File: src/rtl/regfile_param.sv
// Parametrised register file with two combinational read ports, a sequential
// clear engine (one register per cycle), optional zero register and write bypass.
module regfile_param #(
  parameter int WIDTH    = 4,
  parameter int DEPTH    = 4,
  parameter int ADDR_W   = 2,
  parameter int ZERO_REG = 0,
  parameter int BYPASS   = 1
) (
  input  logic              clk,
  input  logic              rst,
  input  logic              RegWrite,
  input  logic [ADDR_W-1:0] Write_register,
  input  logic [WIDTH-1:0]  write_data,
  input  logic [ADDR_W-1:0] Read_register1,
  input  logic [ADDR_W-1:0] Read_register2,
  input  logic              clear_req,
  output logic [WIDTH-1:0]  rs1,
  output logic [WIDTH-1:0]  rs2,
  output logic              busy
);

  localparam int NREG = 2 ** ADDR_W;
  localparam logic [ADDR_W-1:0] LAST_ADDR = ADDR_W'(DEPTH - 1);
  localparam logic [ADDR_W:0]   DEPTH_CMP = (ADDR_W + 1)'(DEPTH);

  typedef enum logic {
    IDLE  = 1'b0,
    CLEAR = 1'b1
  } state_t;

  state_t            state, state_next;
  logic [ADDR_W-1:0] clr_ptr, clr_ptr_next;
  logic [WIDTH-1:0]  regs [NREG];
  logic              wr_en;
  logic [ADDR_W-1:0] rd_addr [2];
  logic [WIDTH-1:0]  rd_data [2];

  function automatic logic addr_in_range(input logic [ADDR_W-1:0] a);
    return ({1'b0, a} < DEPTH_CMP);
  endfunction

  function automatic logic addr_is_zero_reg(input logic [ADDR_W-1:0] a);
    return (ZERO_REG != 0) && (a == '0);
  endfunction

  assign busy  = (state == CLEAR);
  assign wr_en = RegWrite && !rst && (state == IDLE) &&
                 addr_in_range(Write_register) && !addr_is_zero_reg(Write_register);

  always_comb begin
    state_next   = state;
    clr_ptr_next = clr_ptr;
    if (state == IDLE) begin
      if (clear_req) begin
        state_next   = CLEAR;
        clr_ptr_next = '0;
      end
    end else begin
      if (clr_ptr == LAST_ADDR) begin
        state_next = IDLE;
      end else begin
        clr_ptr_next = clr_ptr + 1'b1;
      end
    end
  end

  always_ff @(posedge clk) begin
    if (rst) begin
      state   <= CLEAR;
      clr_ptr <= '0;
    end else begin
      state   <= state_next;
      clr_ptr <= clr_ptr_next;
    end
  end

  // Storage is only ever zeroed by the clear walk, never directly by rst.
  always_ff @(posedge clk) begin
    if (!rst && state == CLEAR) begin
      regs[clr_ptr] <= '0;
    end else if (wr_en) begin
      regs[Write_register] <= write_data;
    end
  end

  assign rd_addr[0] = Read_register1;
  assign rd_addr[1] = Read_register2;

  always_comb begin
    for (int p = 0; p < 2; p++) begin
      rd_data[p] = '0;
      if (!busy && addr_in_range(rd_addr[p]) && !addr_is_zero_reg(rd_addr[p])) begin
        if ((BYPASS != 0) && wr_en && (Write_register == rd_addr[p])) begin
          rd_data[p] = write_data;
        end else begin
          rd_data[p] = regs[rd_addr[p]];
        end
      end
    end
  end

  assign rs1 = rd_data[0];
  assign rs2 = rd_data[1];

endmodule

File: config.mk
export PLATFORM = ihp-sg13g2
export DESIGN_NAME = regfile_param
export DESIGN_NICKNAME = d
export VERILOG_FILES = /design/src/rtl/regfile_param.sv
export SDC_FILE = /design/constraint.sdc
export NUM_CORES = 1
export LEC_CHECK = 0
export ABC_AREA = 1
export ABC_CLOCK_PERIOD_IN_PS = 1200
export BUFFER_PORTS_ARGS = -buffer_cell sg13g2_buf_4
export CAP_MARGIN = 20
export CORE_MARGIN = 24
export CORE_UTILIZATION = 35
export DETAILED_ROUTE_END_ITERATION = 10
export GPL_TIMING_DRIVEN = 0
export PLACE_DENSITY = 0.64
export SKIP_LAST_GASP = 1
export SLEW_MARGIN = 40
export SYNTH_ARGS = -nofsm -noshare
export SYNTH_HDL_FRONTEND = slang
export SYNTH_SLANG_ARGS = --single-unit
export TNS_END_PERCENT = 1
File: constraint.sdc
create_clock -name clk -period 1.2 [get_ports clk]
set_input_delay 0.18 -clock clk [delete_from_list [all_inputs] [get_ports clk]]
set_output_delay 0.18 -clock clk [all_outputs]
set_load 0.02 [all_outputs]
==> run_results.csv, run 1 <==
group,metric,value,unit
drt,wl_metal2,2690,um
cells_and_area,fin_area,0.00311,mm2
drt,vias,1382,
power_and_ir_drop,power_density,441,mW/mm2
logic_synthesis,synth.avg_cell_area,12.4,um2
floorplan,initial_core_util,37.1,%
timing,tightest_slew,0.235,ns
clock_network,cts_buffers,5,
floorplan,die_h,132,um
timing,final-max-slew-violation-count,0,
logic_synthesis,synth-main-ff-cell,"dfrbpq_1",
worst_setup_path,r2r-start,"busy$_SDFF_PP1_",
cells_and_area,fin_cells,256,
floorplan,die_w,132,um
floorplan,core_area,0.00663,mm2
drt,wl_metal3,2430,um
floorplan,row_count,21,
power_and_ir_drop,p_leak,234,nW
clock_network,cts_max_level,2,
logic_synthesis,synth_area_leader_cell,"dfrbpq_1",
timing,rsz0062_at_grt,"true",
worst_setup_path,arrival,1.08,ns
floorplan,die_area,0.0174,mm2
global_route,grt_pass1_wl,8200,um
timing,period_minus_slack,1.26,ns
logic_synthesis,netlist_area,0.00246,mm2
drt,wl_per_cell,20.2,um
worst_setup_path,critPathMaxFanout,8,
placed_design,dp_hpwl,4240,um
floorplan,nWellTaps,0,
min_path,hp-class,"in2reg",
global_route,overflow,0,
clock_network,cts_tree,"done",
power_and_ir_drop,p_total,1.37,mW
logic_synthesis,synth_top_area_share,37.9,%
worst_setup_path,critPathKind,"reg2out",
clock_network,cts_sinks,19,
clock_network,clk_latency,0.19,ns
job,max_cap_violations,0,
min_path,hp-start,"rst",
outcome,violations,"setup timing",
timing,final-setup-viol-count,23,
global_route,grt_max_degree,9,
timing,drv_fanout,0,
drt,via_per_inst,5.40,
cells_and_area,drive_gt1_share,21.1,%
logic_synthesis,ys_seq_area_share,37.9,%
global_route,grt_use_total,4.13,%
timing,period_share,105,%
worst_setup_path,r2r-end,"regs[0][3]$_DFFE_PP_",
logic_synthesis,synth_commonest_cells,"nand2_1, nand3_1, o21ai_1",
logic_synthesis,yosysWarningCount,1,
clock_network,hold_buffers,0,
drt,ant_nets,0,
placed_design,gp_congestion,0.508,
placed_design,place_inst,242,
drt,drc,0,
worst_setup_path,worstSetupEndpoint,"rs1[2]",
logic_synthesis,synth_area_leaders,"dfrbpq_1, nand2_1, nand3_1",
placed_design,portBuffers,19,
power_and_ir_drop,peakVddDrop,2.44,mV
worst_setup_path,critPathCaptureType,"output pin",
logic_synthesis,synth-seq-cells,19,
clock_network,clockBufferDepth,2,
timing,fin_skew,0.00553,ns
floorplan,ioPinCount,23,
timing,fmax,793,MHz
drt,drt_wl_total,5170,um
timing,holdWs,0.137,ns
logic_synthesis,synth_cell_type_count,23,
global_route,antenna_found_initial,0,
timing,layout_setup_ws,-0.0605,ns
worst_setup_path,rrSetupSlack,-0.06,ns
timing,fin_setup_tns,-0.774,ns
drt,dr.first_iter.drc_count,37,
timing,final_hold_viol_count,0,
timing,max_slew_margin,90.6,%
drt,routed-wl-metal4,46,um
drt,firstDrtPassIters,4,
min_path,holdPathStages,2,
logic_synthesis,postSynthCellCount,198,
global_route,grt_pass1_vias,1400,
clock_network,clockRootBuffer,"buf_4",
cells_and_area,antenna_cells,0,
worst_setup_path,worst_ep_required_time,1.02,ns
placed_design,placed_cell_area,0.00292,mm2
worst_setup_path,rr_worst_depth,10,
outcome,status,"finished with violations",
logic_synthesis,synth.most_common_cell,"nand2_1",
cells_and_area,area_growth,26.3,%
worst_setup_path,worstSetupStartpointType,"flop",
worst_setup_path,critPathLaunch,"busy$_SDFF_PP1_",
clock_network,path_clk_slew,0.04,ns
cells_and_area,final_nets,271,
## critical path, stage by stage, from the launching register on
cell and delay, ns:
dfrbpq_2 0.21, inv_8 0.03, buf_2 0.09, buf_1 0.11, buf_1 0.18, o21ai_1 0.08, nor2_1 0.08, buf_4 0.12
## per-layer routing
metal | track usage, % | up-vias | part of all wire, %
Metal2 | 9.84 | 610 | 52
Metal1 | - | 761 | -
Metal3 | 6.97 | 11 | 47
Metal5 | 0 | - | 0
Metal4 | 0 | 0 | 0.89
## timing repair
| action | in CTS | in global routing |
|---|---|---|
| setup endpoints to repair | 24 | 24 |
| pin swaps | 2 | 4 |
| resized for setup | 13 | 0 |
| setup buffers | 6 | 3 |
## worst min-delay path by stage
stage / to
floorplan: clr_ptr[1]$_SDFFE_PP0P_
global placement: regs[3][3]$_DFFE_PP_
detailed placement: regs[3][2]$_DFFE_PP_
CTS: clr_ptr[1]$_SDFFE_PP0P_
global route: clr_ptr[1]$_SDFFE_PP0P_
finish: clr_ptr[1]$_SDFFE_PP0P_
## state kept, by name, indices dropped and copies added (netlist names)
name	cells
regs	16
busy	1
clr_ptr	2
## where the power goes
group / internal (mW) / switching (mW)
registers: 0.872 / 0.00904
logic: 0.0752 / 0.115
clock network: 0.156 / 0.142
## layout make-up
class / count / area [um2]
plain buffers: 7 / 70.8
clock buffers: 5 / 72.6
clock inverters: 1 / 5.44
fillers: 423 / 3520
inverters: 19 / 138
multi-input cells: 152 / 1350
flip-flops and latches: 19 / 933
tie cells: 19 / 138
repair buffers: 34 / 403
## layout by cell type, fill, tap and decap left out
cell,instances
a21oi_1,12
a221oi_1,1
buf_1,13
buf_2,5
buf_4,28
dfrbpq_1,18
dfrbpq_2,1
inv_1,15
inv_2,2
inv_4,1
inv_8,2
nand2_1,41
nand2_2,9
nand2b_1,3
nand3_1,28
nor2_1,13
nor2_2,2
nor2b_1,7
nor2b_2,3
nor3_1,7
nor3_2,1
o21ai_1,21
tiehi,19
xnor2_1,4
## stage by stage
| step | setup WS, ns | util, % |
|---|---|---|
| 2_1_floorplan | 0.0872 | - |
| 3_3_place_gp | -0.0441 | 43.2 |
| 3_5_place_dp | -0.253 | 44.0 |
| 4_1_cts | -0.115 | 47.1 |
| 5_1_grt | -0.200 | 46.9 |
| 6_report | -0.0605 | 46.9 |
## cell families after synthesis
logic type,after synthesis,share of synthesized area (%)
xor gates and xnor gates,4,2.36
DFF,19,37.9
buffers and inverters,26,7.82
AOI/OAI and AO/OA,34,12.8
and+or+nand+nor,114,38.9
other,1,0.295
(Power assumes the default switching activity.)
==> inputs of run 2 (changes only) <==
==> constraint.sdc (replaced) <==
create_clock -name clk -period 1.2 [get_ports clk]
set_input_delay 0.18 -clock clk [delete_from_list [all_inputs] [get_ports clk]]
set_output_delay 0.18 -clock clk [all_outputs]
set_load 0.1 [all_outputs]
==> run_results.csv, run 2 (same netlist as run 1, synthesis figures left out) <==
group,metric,value,unit
floorplan,row_count,21,
clock_network,cts_tree,"done",
placed_design,portBuffers,19,
cells_and_area,largest_reg_flops,16,
clock_network,cts_sinks,19,
clock_network,hold_buffers,0,
worst_setup_path,arrival,1.12,ns
cells_and_area,final_nets,268,
floorplan,core_area,0.00663,mm2
timing,fmax,767,MHz
placed_design,placed_cell_area,0.00295,mm2
floorplan,nWellTaps,0,
clock_network,clockBufferDepth,2,
cells_and_area,area_growth,30.1,%
timing,layout_setup_ws,-0.104,ns
timing,holdWs,0.134,ns
timing,drv_fanout,0,
clock_network,path_clk_slew,0.04,ns
power_and_ir_drop,power_frac_clock,22.9,%
clock_network,clockRootBuffer,"buf_4",
floorplan,ioPinCount,23,
cells_and_area,fin_util,48.2,%
global_route,antenna_found_initial,0,
floorplan,die_h,132,um
worst_setup_path,critPathCaptureType,"output pin",
timing,max_slew_margin,90.6,%
timing,period_share,109,%
global_route,grt_max_degree,9,
drt,dr.first_iter.drc_count,89,
global_route,grt_pass1_wl,7980,um
drt,ant_nets,0,
cells_and_area,antenna_cells,0,
worst_setup_path,critPathKind,"reg2out",
drt,vias,1367,
job,max_cap_violations,0,
min_path,hp-class,"in2reg",
power_and_ir_drop,power.share.switching,20.3,%
power_and_ir_drop,p_leak,233,nW
global_route,overflow,0,
cells_and_area,top_register,"regs",
drt,drc,0,
power_and_ir_drop,p_total,1.41,mW
floorplan,die_area,0.0174,mm2
worst_setup_path,critPathMaxFanout,5,
placed_design,gp_congestion,0.507,
timing,final-max-slew-violation-count,0,
clock_network,clk_latency,0.19,ns
drt,firstDrtPassIters,4,
floorplan,initial_core_util,37.1,%
timing,rsz0062_at_grt,"true",
floorplan,die_w,132,um
global_route,grt_pass1_vias,1356,
drt,via_per_inst,5.36,
cells_and_area,final_common_cell,"nand2_1",
worst_setup_path,worstSetupStartpointType,"flop",
clock_network,cts_max_level,2,
drt,drt_wl_total,5060,um
timing,tightest_slew,0.236,ns
timing,period_minus_slack,1.30,ns
outcome,violations,"setup timing",
power_and_ir_drop,seq_power_share,62.3,%
cells_and_area,fillers,409,
placed_design,dp_hpwl,4190,um
global_route,grt_use_total,4.07,%
power_and_ir_drop,peakVddDrop,3.84,mV
timing,final_hold_viol_count,0,
power_and_ir_drop,power_density,442,mW/mm2
power_and_ir_drop,p_sw,0.287,mW
drt,wl_per_cell,19.8,um
cells_and_area,final_cell_mix,"nand2_1, nand3_1, o21ai_1",
clock_network,cts_buffers,5,
power_and_ir_drop,internal_power,1.13,mW
cells_and_area,drive_gt1_share,23.1,%
timing,fin_skew,0.00609,ns
outcome,status,"finished with violations",
worst_setup_path,worst_ep_required_time,1.02,ns
timing,final-setup-viol-count,24,
cells_and_area,fin_area,0.00320,mm2
power_and_ir_drop,p_comb_share,14.8,%
run 2: cell count changes in the layout (fill, tap and decap cells not counted), sizes merged:
cell  previous run  this run
buf             46        45
run 2: final timing paths:
| check | endpoint | start | slack [ns] | cells after the start |
|---|---|---|---|---|
| setup / recovery | rs1[1] | busy$_SDFF_PP1_ | -0.10 | 10 |
| hold / removal | clr_ptr[1]$_SDFFE_PP0P_ | rst | 0.13 | 2 |
| setup reg to reg | regs[1][1]$_DFFE_PP_ | busy$_SDFF_PP1_ | -0.09 | 10 |
| hold reg to reg | regs[3][0]$_DFFE_PP_ | regs[3][0]$_DFFE_PP_ | 0.29 | 2 |
run 2: metrics by stage:
step                std cells  worst slack, ns  TNS (ns)
global route              255           -0.226     -4.90
floorplan                 216           -0.320     -1.30
finish                    255           -0.104     -2.00
CTS                       255           -0.167     -3.18
detailed placement        242           -0.299     -5.13
global placement          235           -0.132    -0.442
run 2: cell type report:
type	count	area [um2]	share of cell area, %
inverter	19	145	4.54
clock buffer	7	87.1	2.72
tie	19	138	4.31
multi-input combinational	152	1380	43.1
clock inverter	1	5.44	0.170
buffer	7	65.3	2.04
sequential	19	933	29.2
timing repair buffer	31	446	14.0
run 2: worst max-delay path, stage by stage, from the launching register on:
cell and delay [ns]:
dfrbpq_2 0.22, inv_8 0.03, nand3_1 0.06, buf_4 0.10, inv_8 0.02, nand3_1 0.07
buf_4 0.11, buf_1 0.07, nor2_1 0.08, nor3_2 0.05, buf_8 0.11
run 2: timing repair:
item | CTS | global route
resized for setup | 17 | 2
setup buffers | 5 | 1
endpoints found under the setup margin | 24 | 25
pin swaps | 2 | 2
run 2: power by group through the flow:
stage	clock, mW	combinational (mW)	sequential [mW]
2_1_floorplan	0	0.128	0.894
3_3_place_gp	0	0.188	0.892
3_5_place_dp	0	0.197	0.892
4_1_cts	0.333	0.208	0.880
5_1_grt	0.365	0.230	0.881
6_report	0.323	0.209	0.881
run 2: per-layer routing:
| metal | GRT usage, % | up-vias | wire [um] |
|---|---|---|---|
| Metal1 | - | 755 | - |
| Metal2 | 9.92 | 590 | 2550 |
| Metal3 | 6.71 | 20 | 2400 |
| Metal4 | 0 | 2 | 98 |
| Metal5 | 0 | - | 11 |
==> inputs of run 3 (changes only) <==
--- a/config.mk
+++ b/config.mk
@@ -6,7 +6,7 @@
 export NUM_CORES = 1
 export LEC_CHECK = 0
 export ABC_AREA = 1
-export ABC_CLOCK_PERIOD_IN_PS = 1200
+export ABC_CLOCK_PERIOD_IN_PS = 1300
 export BUFFER_PORTS_ARGS = -buffer_cell sg13g2_buf_4
 export CAP_MARGIN = 20
 export CORE_MARGIN = 24
==> constraint.sdc (replaced) <==
create_clock -name clk -period 1.3 [get_ports clk]
set_input_delay 0.195 -clock clk [delete_from_list [all_inputs] [get_ports clk]]
set_output_delay 0.195 -clock clk [all_outputs]
set_load 0.1 [all_outputs]
==> run_results.csv, run 3 (same netlist as run 1, synthesis figures left out) <==
group,metric,value,unit
drt,drt_wl_total,5040,um
floorplan,die_h,132,um
timing,layout_setup_ws,-0.0189,ns
floorplan,nWellTaps,0,
floorplan,core_area,0.00663,mm2
floorplan,die_w,132,um
drt,drc,0,
clock_network,cts_sinks,19,
clock_network,clockRootBuffer,"buf_4",
drt,routed-wl-metal4,127,um
cells_and_area,fillers,409,
drt,dr.first_iter.drc_count,84,
global_route,overflow,0,
drt,firstDrtPassIters,4,
worst_setup_path,critPathMaxFanout,5,
placed_design,portBuffers,19,
power_and_ir_drop,p_total,1.30,mW
timing,drv_fanout,0,
timing,fmax,758,MHz
floorplan,row_count,21,
cells_and_area,area_growth,30.1,%
floorplan,die_area,0.0174,mm2
job,max_cap_violations,0,
timing,final-setup-viol-count,6,
outcome,violations,"setup timing",
timing,final_hold_viol_count,0,
timing,final-max-slew-violation-count,0,
timing,period_minus_slack,1.32,ns
floorplan,initial_core_util,37.1,%
timing,tightest_slew,0.244,ns
timing,holdWs,0.149,ns
clock_network,cts_tree,"done",
clock_network,path_clk_slew,0.04,ns
cells_and_area,fin_cells,255,
drt,vias,1362,
timing,period_share,101,%
floorplan,ioPinCount,23,
timing,max_slew_margin,90.3,%
worst_setup_path,critPathKind,"reg2out",
worst_setup_path,worst_ep_required_time,1.11,ns
worst_setup_path,arrival,1.12,ns
clock_network,clk_latency,0.19,ns
min_path,min_to,"clr_ptr[1]$_SDFFE_PP0P_",
timing,fin_skew,0.00605,ns
placed_design,place_inst,242,
placed_design,dp_hpwl,4190,um
clock_network,cts_buffers,5,
timing,fin_setup_tns,-0.0574,ns
worst_setup_path,r2r-start,"busy$_SDFF_PP1_",
cells_and_area,top_register,"regs",
drt,via_per_inst,5.34,
worst_setup_path,rrSetupSlack,0.01,ns
drt,ant_nets,0,
min_path,hp-class,"in2reg",
cells_and_area,antenna_cells,0,
global_route,grt_pass1_wl,7980,um
clock_network,cts_max_level,2,
power_and_ir_drop,p_leak,233,nW
worst_setup_path,critPathCaptureType,"output pin",
global_route,grt_use_total,4.07,%
outcome,status,"finished with violations",
global_route,grt_pass1_vias,1356,
drt,wl_metal3,2410,um
timing,rsz0062_at_grt,"true",
min_path,holdPathStages,2,
worst_setup_path,rr_worst_depth,10,
cells_and_area,largest_reg_flops,16,
placed_design,gp_congestion,0.507,
clock_network,clockBufferDepth,2,
power_and_ir_drop,power_density,408,mW/mm2
cells_and_area,final_cell_mix,"nand2_1, nand3_1, o21ai_1",
cells_and_area,drive_gt1_share,23.1,%
drt,wl_metal2,2510,um
power_and_ir_drop,peakVddDrop,3.55,mV
drt,wl_per_cell,19.8,um
global_route,grt_max_degree,9,
worst_setup_path,worstSetupStartpointType,"flop",
cells_and_area,final_common_cell,"nand2_1",
min_path,hp-start,"rst",
worst_setup_path,r2r-end,"regs[1][1]$_DFFE_PP_",
cells_and_area,final_nets,268,
global_route,antenna_found_initial,0,
clock_network,hold_buffers,0,
run 3: cell counts in the layout (fill, tap and decap cells not counted):
No cell type changed its count.
run 3: area by class of cell:
class / count / area, um2 / area share (%)
Clock buffer: 7 / 87.1 / 2.72
Buffer: 7 / 65.3 / 2.04
Clock inverter: 1 / 5.44 / 0.170
Inverter: 19 / 145 / 4.54
Timing Repair Buffer: 31 / 446 / 14.0
Multi-Input combinational cell: 152 / 1380 / 43.1
Tie cell: 19 / 138 / 4.31
Sequential cell: 19 / 933 / 29.2
run 3: worst max-delay path by stage:
stage	startpoint	slack [ns]	to	cells past startpoint
after floorplan	busy$_SDFF_PP1_	-0.23	rs1[1]	8
after global placement	rst	-0.06	rs1[1]	10
after detailed placement	rst	-0.23	rs1[1]	11
after CTS	busy$_SDFF_PP1_	-0.08	rs2[3]	10
after global routing	busy$_SDFF_PP1_	-0.14	rs1[1]	10
final	busy$_SDFF_PP1_	-0.02	rs1[1]	10
run 3: stage by stage:
| step | instance area (um2) | setup slack (ns) | utilization [%] |
|---|---|---|---|
| finish | 3200 | -0.0189 | 48.2 |
| global route | 3200 | -0.141 | 48.2 |
| CTS | 3230 | -0.0824 | 48.7 |
| detailed placement | 2950 | -0.229 | 44.4 |
| global placement | 2900 | -0.0618 | 43.7 |
| floorplan | 2620 | -0.235 | - |
run 3: where the power goes:
group	internal (mW)	switching, mW	total [mW]
sequential	0.805	0.00790	0.813
combinational	0.0727	0.120	0.193
clock	0.161	0.137	0.298
total	1.04	0.265	1.30
run 3: layer usage:
layer | global-route usage [%] | vias to the layer above | part of all wire, %
Metal4 | 0 | 0 | 2.5
Metal3 | 6.71 | 20 | 48
Metal2 | 9.92 | 587 | 50
Metal5 | 0 | - | 0
Metal1 | - | 755 | -
run 3: what timing repair did:
item | CTS | global route
setup endpoints to repair | 24 | 24
pin swaps | 2 | 1
setup buffers | 5 | 1
gates resized for setup | 17 | 2
run 3: worst max-delay path: stages (launching register included):
cell      delay [ns]
dfrbpq_2        0.22
inv_8           0.03
nand3_1         0.06
buf_4           0.10
inv_8           0.02
nand3_1         0.07
buf_4           0.11
buf_1           0.07
nor2_1          0.08
nor3_2          0.05
buf_8           0.11
